`config.mk`:
```
export PLATFORM = asap7
export DESIGN_NAME = fir_seq_ctrl
export DESIGN_NICKNAME = d
export VERILOG_FILES = /design/src/rtl/fir_seq_ctrl.sv
export SDC_FILE = /design/constraint.sdc
export NUM_CORES = 1
export LEC_CHECK = 0
export ABC_AREA = 1
export BUFFER_PORTS_ARGS = -buffer_cell BUFx4_ASAP7_75t_R
export CORE_AREA = 2 2 8.7 9.5
export CORNER = WC
export CTS_CLUSTER_SIZE = 28
export DETAILED_ROUTE_END_ITERATION = 10
export DIE_AREA = 0 0 10.7 11.5
export PLACE_DENSITY = 0.91
export SLEW_MARGIN = 5
export SYNTH_ARGS = -nofsm -noshare
export SYNTH_HDL_FRONTEND = slang
export SYNTH_SLANG_ARGS = --single-unit
```
`constraint.sdc`:
```
# times in ps, capacitances in fF
create_clock -name clk -period 580 [get_ports clk]
set_input_delay 0 -clock clk [delete_from_list [all_inputs] [get_ports clk]]
set_output_delay 0 -clock clk [all_outputs]
set_load 2 [all_outputs]
```
`src/rtl/fir_seq_ctrl.sv`:
```
// FIR burst sequencer: coefficient addressing, accumulator control and result strobe.
// Optional sticky burst-error flag built only when FIR_SEQ_ERR_EN is defined.
module fir_seq_ctrl #(
    parameter int NUM_TAPS = 1021,
    parameter int PIPE_DLY = 2,
    parameter int ADDR_W   = 10
) (
    input  logic              clk,
    input  logic              rst,
    input  logic              sequencing,
    output logic [ADDR_W-1:0] coef_addr,
    output logic              clr_acc,
    output logic              acc_en,
    output logic              out_vld,
    output logic              busy,
    output logic              err
);
    localparam int CNT_W = ADDR_W + 1;

    typedef enum logic [1:0] {IDLE, RUN, DRAIN, DONE} state_t;

    state_t              state, state_nxt;
    logic [CNT_W-1:0]    tap_cnt;
    logic [PIPE_DLY-1:0] vld_pipe;
    logic [PIPE_DLY-1:0] clr_pipe;
    logic                take, tap_acc, first_tap, burst_end;

    // A sample is taken in IDLE/RUN, but only the first NUM_TAPS reach the accumulator.
    assign take      = sequencing && (state == IDLE || state == RUN);
    assign tap_acc   = take && (tap_cnt < CNT_W'(NUM_TAPS));
    assign first_tap = tap_acc && (tap_cnt == '0);
    assign burst_end = (state == RUN) && !sequencing;

    always_ff @(posedge clk or posedge rst) begin
        if (rst) state <= IDLE;
        else     state <= state_nxt;
    end

    always_comb begin
        state_nxt = state;
        case (state)
            IDLE:    if (sequencing)       state_nxt = RUN;
            RUN:     if (!sequencing)      state_nxt = DRAIN;
            DRAIN:   if (vld_pipe == '0)   state_nxt = DONE;
            DONE:                          state_nxt = IDLE;
            default:                       state_nxt = IDLE;
        endcase
    end

    always_ff @(posedge clk or posedge rst) begin
        if (rst) begin
            tap_cnt   <= '0;
            coef_addr <= '0;
            vld_pipe  <= '0;
            clr_pipe  <= '0;
        end else begin
            if (burst_end) begin
                tap_cnt   <= '0;
                coef_addr <= '0;
            end else if (take) begin
                // Count saturates one past NUM_TAPS so an overlong burst stays detectable.
                if (tap_cnt != CNT_W'(NUM_TAPS + 1))   tap_cnt   <= tap_cnt + 1'b1;
                if (coef_addr != ADDR_W'(NUM_TAPS - 1)) coef_addr <= coef_addr + 1'b1;
            end
            vld_pipe[0] <= tap_acc;
            clr_pipe[0] <= first_tap;
            for (int i = 1; i < PIPE_DLY; i++) begin
                vld_pipe[i] <= vld_pipe[i-1];
                clr_pipe[i] <= clr_pipe[i-1];
            end
        end
    end

    assign acc_en  = vld_pipe[PIPE_DLY-1];
    assign clr_acc = clr_pipe[PIPE_DLY-1];
    assign out_vld = (state == DONE);
    assign busy    = (state != IDLE);

`ifdef FIR_SEQ_ERR_EN
    always_ff @(posedge clk or posedge rst) begin
        if (rst)
            err <= 1'b0;
        else if ((burst_end && tap_cnt != CNT_W'(NUM_TAPS)) ||
                 (sequencing && (state == DRAIN || state == DONE)))
            err <= 1'b1;
    end
`else
    assign err = 1'b0;
`endif

endmodule
```
==> impl_results.md, run 1 <==
- Status: complete, no violations
- WL per Instance: 1.42 µm
- CP max stage delay: between 100 and 150 ps
- Largest area contributor in the netlist: DFFASRHQNx1
- Setup TNS Final: 0 ps
- Clk slew on worst S/H paths: 71 ps
- Layout cell share with drive strength beyond 1: about a fifth
- # setup viols final: 0
- Number of synthesized register bits: 27
- CTS tree: built
- CP Depth: 7
- CP max stage cell: DFFASRHQNx1
- H-Tree Depth: 1
- Area grow syn2layout: 17.1%
- Crit-path cells: INVx1 > AND3x1 > INVx2 > NAND2x1 > OAI21x1 > BUFx2 > OAI21x1
- Io pins: 18
- Starting density of the core: approximately three fifths
- Die area: about 120 µm²
- Largest net degree at the start of global routing: 19
- Max clock buf depth: 2
- Clock skew: 9.22 ps
- RSZ-0062 raised after global routing: no
- Root Driver: BUFx2
- Kind of critical path: register to register
- Worst Path Arrival: ~510 ps
- Initial DRC Count: 62
- Synth cell types: 25
- Num CTS Buffers: 3
- Worst hold path class: input pin to async pin
- Setup crit start kind: register
- Vias per cell: ~5.9
- Antenna Cells: 0
- Synth top area cells: DFFASRHQNx1 (36%), OAI21x1 (11%), NAND2x1 (10%)
- Post-CTS Resized: 0
- Worst Path Required: 624 ps
- Synthesized area per cell: 0.129 µm²
- Lkg Pwr: about 340 nW
- Warnings from Yosys: 1
- DRC viols: 0
- Post-synth top area share: 36.4%
- Post-synthesis adder-cell area fraction: 0%
- Fillcell total: about 250
- XOR/XNOR Fraction of Synth Area: around 2.9%
- Final WL: about 450 µm
- Slew HR: between 40% and 50%
- Total core area: 48.4 µm²
- Worst Reg-to-Reg Cells: 7
- Cell mode on critical path: OAI21x1
- Largest delay share family, worst path: buffers and inverters
- Routed Antenna Nets: 0
- Setup crit start: state[0]
- Row cnt: 27
- Total GRT Usage: around 4.7%
- Die width: 10.7 µm
- Final Util: slightly below 70%
- First-pass GRT wire length: 787 µm
- Max Used Layer: M5
- DRT M2 WL: roughly 160 µm
- Main combinational cell family by area after synthesis: simple AND/OR/NAND/NOR gates
- Min cycle time layout: between 400 and 500 ps
- Post-DP HPWL: approximately 370 µm
- Reg2reg start: state[0]
- Compound-Gate Fraction of Synth Area: ~18%
- DIE HEIGHT: ~12 µm
- RD Place Congestion: ~0.53
- Number of max-cap violations: 0
- Fin crit share: 80.3%
- CP Capture Type: register
- Cell Area, Synth: around 28 µm²
- Clock Latency Late Sink: about 76 ps
- Syn Inst Count: ~220
- Vias in the first global route: around 1800
- Count of final max-slew check failures: 0
- Post-synthesis sequential area ratio: between 30% and 40%
- Routed vias: approximately 1900
- Pre-antenna DRT Iters: 2
- CP Buf/Inv Count: 3
- PortBufs: 16
- PwrDens: 5410 nW/µm²
- Final hold viol count: 0
- Maximum fanout along the worst path: 17
- Final nets: ~270
- Slew @ Worst Pin: around 160 ps
- Setup repair bufs after CTS: 0
- Peak supply drop: between 1 and 1.5 mV
- Simple-Gate Fraction of Synth Area: about a third
- WL M3: 248 µm
- Grt ovf: 0
- Cts hold-fix bufs: 4
- CTS sink cnt: 27
- Fmax: 2150 MHz
- M4 WL: between 30 and 40 µm
- WHS: ~5.1 ps
-- sequential cells by signal, summed over array words and instances (netlist names) --
register,cells
vld_pipe,2
coef_addr,10
tap_cnt,11
clr_pipe,2
state,2
-- power by group --
part	leakage (nW)	switching, mW	internal [mW]
Clock	7.07	0.0126	0.00989
Combinational	277	0.0532	0.0395
Sequential	54.1	0.0147	0.0479
-- synth_stat cells --
cell and count:
XOR2x2 5, NOR2x1 22, NAND2x2 1, BUFx3 3, AO31x2 1, AOI21x1 12
AO21x1 2, OR3x1 1, AND3x1 12, AND2x2 12, TIELOx1 1, BUFx6f 1
INVx1 35, NAND3x1 8, OR4x1 1, AND4x2 1, NOR3x1 5, NOR2x2 3
OAI21x1 26, NAND2x1 33, BUFx2 2, INVx2 1, DFFASRHQNx1 27, TIEHIx1 1
OA21x2 1
-- layer usage --
layer | up-vias | track usage [%]
M7 | - | 0
M6 | 0 | 0
M5 | 0 | 0.858
M4 | 12 | 1.06
M3 | 76 | 10.4
M2 | 1047 | 10.3
M1 | 747 | -
-- through the flow --
step,setup WS [ps],power (mW),instances,cell area [µm²]
final,115,0.178,319,32.9
after global routing,91.4,0.186,319,32.9
after CTS,114,0.180,319,32.9
after detailed placement,123,0.157,311,32.2
after global placement,129,0.156,311,32.2
after floorplan,163,0.140,243,29.2
-- final timing paths --
| path | end | slack (ps) |
|---|---|---|
| max | coef_addr[5] | 115 |
| min | state[1] | 5 |
| max reg2reg | coef_addr[5] | 115 |
| min reg2reg | clr_pipe[1] | 65 |
| max in group asynchronous | coef_addr[9] | 431 |
| min in group clk | state[0] | 16 |
-- worst reg2reg max path, stage by stage, from the launching register on --
cell and delay, ps:
DFFASRHQNx1 131, INVx1 25, AND3x1 84, INVx2 39, NAND2x1 26, OAI21x1 16
BUFx2 73, OAI21x1 39
-- layout make-up --
class	count	area (µm²)	share of cell area (%)
Tap cell	54	1.57	4.79
Sequential cell	27	10.2	31.1
Tie cell	28	1.22	3.72
Multi-Input combinational cell	146	15.6	47.5
Inverter	36	1.59	4.83
Timing Repair Buffer	24	2.22	6.74
Clock buffer	4	0.423	1.29
-- layout by cell type, fill, tap and decap left out, types with 8 or more instances in the layout --
cell	count
INVx1	35
NAND2x1	33
DFFASRHQNx1	27
TIEHIx1	27
OAI21x1	26
NOR2x1	22
BUFx4	16
AND2x2	12
AND3x1	12
AOI21x1	12
BUFx2	11
NAND3x1	8
-- cells by family after synthesis --
kind of cell,Yosys count
compound gates,42
buf+inv,42
flops,27
xor+xnor,5
simple gates,99
other cells,2
Note: power is estimated with default switching activity, not from simulation.
==> run 2, diff against run 1 <==
clock period = 430 ps   (was 580 ps; I/O delays follow)
==> run 2 against run 1 <==
Routed wire length is 11% higher. Flip-flop and latch count is the same. Largest cell class unchanged. Highest routed layer unchanged. Die area unchanged. Global-route usage up 0.31 points. Worst setup slack got worse by 97 ps. Critical endpoint is now tap_cnt[5]. Clock-buffer cell count unchanged.
==> impl_results.md, run 2 (synthesized netlist as in run 1, its figures left out) <==
- Status: complete, no violations
- Antenna Cells: 0 (unchanged)
- Fin crit share: 95.8% (+16 points)
- RD Place Congestion: 0.551 (+3.1%)
- PnR worst setup slack: 17.9 ps (-96.6 ps)
- Post-DP HPWL: 404 µm (+9.6%)
- Crit-path cells: NOR2x1 > NAND2x1 > NOR2x2 > AOI21x1 > BUFx3 > NAND2x1 > AOI21x1
- Slew @ Worst Pin: 145 ps (-16.4 ps)
- Kind of critical path: register to register
- CTS sink cnt: 27 (unchanged)
- Fmax: 2430 MHz (+13%)
- Num CTS Buffers: 3 (unchanged)
- Area grow syn2layout: 21.7%
- RSZ-0062 raised after global routing: no
- DRC viols: 0 (unchanged)
- Placed Cells: 326 (+4.8%)
- Count of final max-slew check failures: 0 (unchanged)
- GRT M4 Usage: 1.13% (+0.066 points)
- H-Tree Depth: 1 (unchanged)
- Vias per cell: 5.97 (+1.2%)
- Clk slew on worst S/H paths: 75 ps (+3 ps)
- # setup viols final: 0 (unchanged)
- Layout cell share with drive strength beyond 1: 24.8% (+4.8 points)
- Worst hold path class: input pin to async pin
- Die width: 10.7 µm (unchanged)
- CP max stage cell: DFFASRHQNx1
- R2r setup slk: 18 ps (-97 ps)
- Clock Latency Late Sink: 78 ps (about the same)
- Pre-antenna DRT Iters: 2 (unchanged)
- Design Area, Final: 34.2 µm² (+3.9%)
- Peak supply drop: 1.64 mV (+47%)
- Routed vias: 2007 (+6.6%)
- Worst Reg-to-Reg Cells: 7 (unchanged)
- Final WL: 502 µm (+11%)
- Final hold viol count: 0 (unchanged)
- Fin cells: 336 (+5.3%)
- Largest net degree at the start of global routing: 18 (-1)
- Reg2reg start: tap_cnt[9]
- M3 Track Usage GR: 11.1% (+0.73 points)
- Worst Path Required: 477 ps (-147 ps)
- Total GRT Usage: 5.03% (+0.31 points)
- CP max stage delay: 125 ps (-7 ps)
- Register with the most flip-flops: tap_cnt
- WL per Instance: 1.49 µm (+5.2%)
- PwrDens: 7390 nW/µm² (+36%)
- Most frequent cells in the layout: INVx1 (35), NAND2x1 (33), DFFASRHQNx1 (27), TIEHIx1 (27), OAI21x1 (26)
- Setup TNS Final: 0 ps (unchanged)
- Starting density of the core: 58.0% (unchanged)
- Critical R2R Capture: tap_cnt[5]
- Clock skew: 10.4 ps (+1.22 ps)
- WHS: 5.03 ps (-0.0593 ps)
- Commonest non-fill, non-tap cell in the layout: INVx1
- Maximum fanout along the worst path: 5 (-12)
- Die area: 123 µm² (unchanged)
- Grt ovf: 0 (unchanged)
- Top Registers: tap_cnt x11, coef_addr x10
- Setup crit start kind: register
- Min cycle time layout: 412 ps (-53.4 ps)
- Cell Area, Placed: 33.3 µm² (+3.5%)
- Final Util: 70.6% (+2.7 points)
- CTS tree: built
- CP Capture Type: register
- Vias in the first global route: 1929 (+6.8%)
- Global-route track usage on M2: 10.6% (+0.31 points)
- Root Driver: BUFx2
- Max clock buf depth: 2 (unchanged)
- Number of flip-flops in the largest register: 11 (unchanged)
- Row cnt: 27 (unchanged)
- DP Worst Slack: 28.8 ps (-94.7 ps)
- Io pins: 18 (unchanged)
- Slew HR: 54.7% (+5.1 points)
- Number of max-cap violations: 0 (unchanged)
- DIE HEIGHT: 11.5 µm (unchanged)
- First-pass GRT wire length: 835 µm (+6.1%)
- PortBufs: 16 (unchanged)
- Post-CTS Resized: 0 (unchanged)
- Total core area: 48.4 µm² (unchanged)
- GRT Max-Usage Layer: M3
- Worst Path Arrival: 459 ps (-50 ps)
- Fillcell total: 227 (-8.5%)
- Initial DRC Count: 28 (-55%)
- Total Power: 0.253 mW (+42%)
- Routed Antenna Nets: 0 (unchanged)
- Lkg Pwr: 364 nW (+7.9%)
- Final nets: 286 (+6.3%)
run 2: how the worst max path moves through the flow:
stage | from | end | slack (ps) | cells after the start
CTS | tap_cnt[8] | tap_cnt[5] | 13 | 7
finish | tap_cnt[9] | tap_cnt[5] | 18 | 7
detailed placement | tap_cnt[8] | tap_cnt[5] | 29 | 7
floorplan | tap_cnt[4] | tap_cnt[10] | 13 | 6
global route | tap_cnt[2] | tap_cnt[6] | 2 | 7
global placement | tap_cnt[8] | tap_cnt[5] | 36 | 7
run 2: area by class of cell:
type,instances,area [µm²],area share (%)
inverter,36,1.59,4.65
tap,54,1.57,4.61
tie,28,1.22,3.58
sequential,27,10.2,29.9
multi-input combinational,146,15.6,45.7
timing repair buffer,41,3.51,10.3
clock buffer,4,0.423,1.24
run 2: repair_timing:
item                       CTS  global route
hold endpoints to repair    14             0
hold buffers                 4             0
setup buffers                0             2
setup endpoints to repair    0             2
run 2: worst max-delay path, delay by kind of cell, from the launching register on:
family          cells  cell delay (ps)
flops               1              125
simple gates        4              127
compound gates      2               73
buf+inv             1               55
run 2: power by group:
part           total (mW)  internal [mW]  switching (mW)
Sequential         0.0784         0.0645          0.0138
Combinational       0.143         0.0607          0.0823
Clock              0.0309         0.0133          0.0176
Total               0.253          0.139           0.114
run 2: per-layer routing:
| layer | up-vias | routed length, µm |
|---|---|---|
| M1 | 781 | - |
| M2 | 1080 | 165 |
| M3 | 129 | 274 |
| M4 | 17 | 50 |
| M5 | 0 | 10 |
| M6 | 0 | 0 |
| M7 | - | 0 |
==> run 3, diff against run 2 <==
ABC_AREA = unset   (was 1)
CORE_AREA = 2 2 8 8.8   (was 2 2 8.7 9.5)
DIE_AREA = 0 0 10 10.8   (was 0 0 10.7 11.5)
PLACE_DENSITY = 0.89   (was 0.91)
SETUP_SLACK_MARGIN = 20.0   (was unset)
==> run 3 against run 2 <==
Clock-buffer cell count stayed put. Clock power is 23% lower. Via count decreased by 21%. First-iteration DRC count is 43% higher. Sequential share of layout area up 8.9 points. Largest cell class is now sequential cells. Core utilization fell by 2.1 points. Combinational power down 42%. Routed wire length fell by 19%. Worst setup slack gained 31 ps. Global-route usage is 0.24 points lower. Worst hold slack improved by 2.5 ps.
==> impl_results.md, run 3 <==
- Final WL: 408 µm (-19%)
- Post-synthesis adder-cell area fraction: 0% (unchanged)
- Area grow syn2layout: 21.6% (about the same)
- Main combinational cell family by area after synthesis: simple AND/OR/NAND/NOR gates
- Most frequent cells in the layout: DFFASRHQNx1 (27), TIEHIx1 (27), INVx1 (23)
- Clock skew: 9.25 ps (-1.19 ps)
- XOR/XNOR Fraction of Synth Area: 2.96% (+0.10 points)
- Worst Path Arrival: 430 ps (-29 ps)
- Setup TNS Final: 0 ps (unchanged)
- Vias in the first global route: 1446 (-25%)
- Largest area contributor in the netlist: DFFASRHQNx1
- Clock Latency Late Sink: 75 ps (-3 ps)
- Worst Path Required: 479 ps (+2 ps)
- CP Buf/Inv Count: 2 (+1)
- CP max stage delay: 110 ps (-15 ps)
- Routed vias: 1586 (-21%)
- Root Driver: BUFx2
- DRT M2 WL: 132 µm (-20%)
- Cell Area, Synth: 21.7 µm² (-23%)
- Kind of critical path: register to register
- Starting density of the core: 56.3% (-1.7 points)
- Pre-antenna DRT Iters: 2 (unchanged)
- Fmax: 2620 MHz (+8.1%)
- Post-synthesis sequential area ratio: 47.2% (+11 points)
- Synthesized area per cell: 0.142 µm² (+9.4%)
- PnR worst setup slack: 48.9 ps (+31.0 ps)
- Largest delay share family, worst path: flip-flops
- Peak supply drop: 1.66 mV (+1.3%)
- Synth top area cells: DFFASRHQNx1 (47%), AO21x1 (5.6%), INVx1 (4.6%)
- Post-synth top area share: 47.2% (+11 points)
- # setup viols final: 0 (unchanged)
- Initial DRC Count: 40 (+43%)
- Setup crit start: state[1]
- M4 WL: 43 µm (-14%)
- Slew HR: 51.1% (-3.6 points)
- Slew @ Worst Pin: 157 ps (+11.6 ps)
- Number of max-cap violations: 0 (unchanged)
- Grt ovf: 0 (unchanged)
- Fin crit share: 88.6% (-7.2 points)
- Final hold viol count: 0 (unchanged)
- Top Registers: tap_cnt x11, coef_addr x10
- CP max stage cell: DFFASRHQNx1
- Largest net degree at the start of global routing: 18 (unchanged)
- Most used DFF post-synth: DFFASRHQNx1
- First-pass GRT wire length: 682 µm (-18%)
- DIE HEIGHT: 10.8 µm (-6.1%)
- Setup crit start kind: register
- Number of flip-flops in the largest register: 11 (unchanged)
- Routed Antenna Nets: 0 (unchanged)
- Reg2reg start: state[1]
- Layout cell share with drive strength beyond 1: 29.4% (+4.6 points)
- Crit-path cells: BUFx2 > NAND2x1 > BUFx6f > OA211x2 > AO21x1
- Vias per cell: 6.29 (+5.4%)
- Worst hold path class: input pin to async pin
- PortBufs: 16 (unchanged)
- Number of synthesized register bits: 27 (unchanged)
- Maximum fanout along the worst path: 10 (+5)
- Cell Area, Placed: 25.9 µm² (-22%)
- Die area: 108 µm² (-12%)
- Num CTS Buffers: 3 (unchanged)
- Count of final max-slew check failures: 0 (unchanged)
- Most frequent cell after synthesis: DFFASRHQNx1
- Post-CTS Resized: 0 (unchanged)
- Fillcell total: 213 (-6.2%)
- Warnings from Yosys: 1 (unchanged)
- DP Worst Slack: 59.1 ps (+30.4 ps)
- Die width: 10 µm (-6.5%)
- RSZ-0062 raised after global routing: no
- Synth top cells by count: DFFASRHQNx1 (27), INVx1 (23), AO21x1 (14)
- Min cycle time layout: 381 ps (-31.0 ps)
- WL per Instance: 1.62 µm (+8.4%)
- Compound-Gate Fraction of Synth Area: 14.7% (-2.9 points)
- CP Capture Type: register
- Total core area: 38.5 µm² (-21%)
- Synth async-reset ratio: 100% (unchanged)
- Total Power: 0.175 mW (-31%)
- R2r setup slk: 49 ps (+31 ps)
- Lkg Pwr: 267 nW (-27%)
- Design Area, Final: 26.4 µm² (-23%)
- Antenna Cells: 0 (unchanged)
- Synth cell types: 32 (+28%)
- CTS tree: built
- CTS sink cnt: 27 (unchanged)
- Final nets: 208 (-27%)
- Register with the most flip-flops: tap_cnt
- H-Tree Depth: 1 (unchanged)
- Clk slew on worst S/H paths: 70 ps (-5 ps)
- PwrDens: 6630 nW/µm² (-10%)
- Row cnt: 24 (-11%)
- WL M3: 221 µm (-19%)
- Io pins: 18 (unchanged)
- Syn Inst Count: 153 (-29%)
- Total GRT Usage: 4.79% (-0.24 points)
- Simple-Gate Fraction of Synth Area: 26.7% (-8.5 points)
- Max clock buf depth: 2 (unchanged)
- Post-DP HPWL: 324 µm (-20%)
- RD Place Congestion: 0.529 (-4.0%)
- DRC viols: 0 (unchanged)
- Status: complete, no violations
## run 3: worst reg2reg max path: stages, from the launching register on
cell and delay [ps]:
DFFASRHQNx1 110, BUFx2 55, NAND2x1 71, BUFx6f 53, OA211x2 42, AO21x1 23
## run 3: cell families after synthesis
family / count (synthesis)
flops: 27
simple gates: 61
other cells: 2
compound gates: 29
buf+inv: 30
xor+xnor: 4
## run 3: worst paths after layout
path | end | cells after the start
setup / recovery | tap_cnt[9] | 5
hold / removal | coef_addr[4] | 4
setup reg to reg | tap_cnt[9] | 5
hold reg to reg | clr_pipe[1] | 1
max in group asynchronous | tap_cnt[2] | 5
min in group clk | coef_addr[1] | 4
## run 3: through the flow
stage | util (%) | instances | hold slack [ps]
floorplan | - | 179 | 29.0
global placement | 67.2 | 245 | 53.6
detailed placement | 67.2 | 245 | 53.7
CTS | 68.5 | 252 | 8.78
global route | 68.5 | 252 | 6.95
finish | 68.5 | 252 | 7.57
## run 3: what timing repair did
action / 4_1_cts / 5_1_grt
setup buffers: 0 / 0
setup endpoints to repair: 0 / 0
hold buffers: 3 / 0
endpoints found under the hold margin: 13 / 0
## run 3: layer usage
metal	track usage, %	part of all wire, %	up-vias
M1	-	-	597
M6	0	0	0
M3	11.0	54	118
M4	1.24	11	14
M2	9.52	32	857
M5	1.07	2.5	0
M7	0	0	-
## run 3: area by class of cell
cell class | count | area (µm²) | share of cell area (%)
Clock buffer | 4 | 0.292 | 1.11
Inverter | 23 | 1.01 | 3.82
Multi-Input combinational cell | 94 | 9.62 | 36.5
Sequential cell | 27 | 10.2 | 38.8
Tap cell | 48 | 1.40 | 5.31
Tie cell | 28 | 1.22 | 4.65
Timing Repair Buffer | 28 | 2.58 | 9.79
## run 3: power by group
part           leakage (nW)  switching, mW  internal [mW]  total (mW)
registers              53.3        0.00887         0.0583      0.0672
clock network          3.77         0.0165        0.00742      0.0239
logic                   209         0.0423         0.0411      0.0836
total                   267         0.0676          0.107       0.175
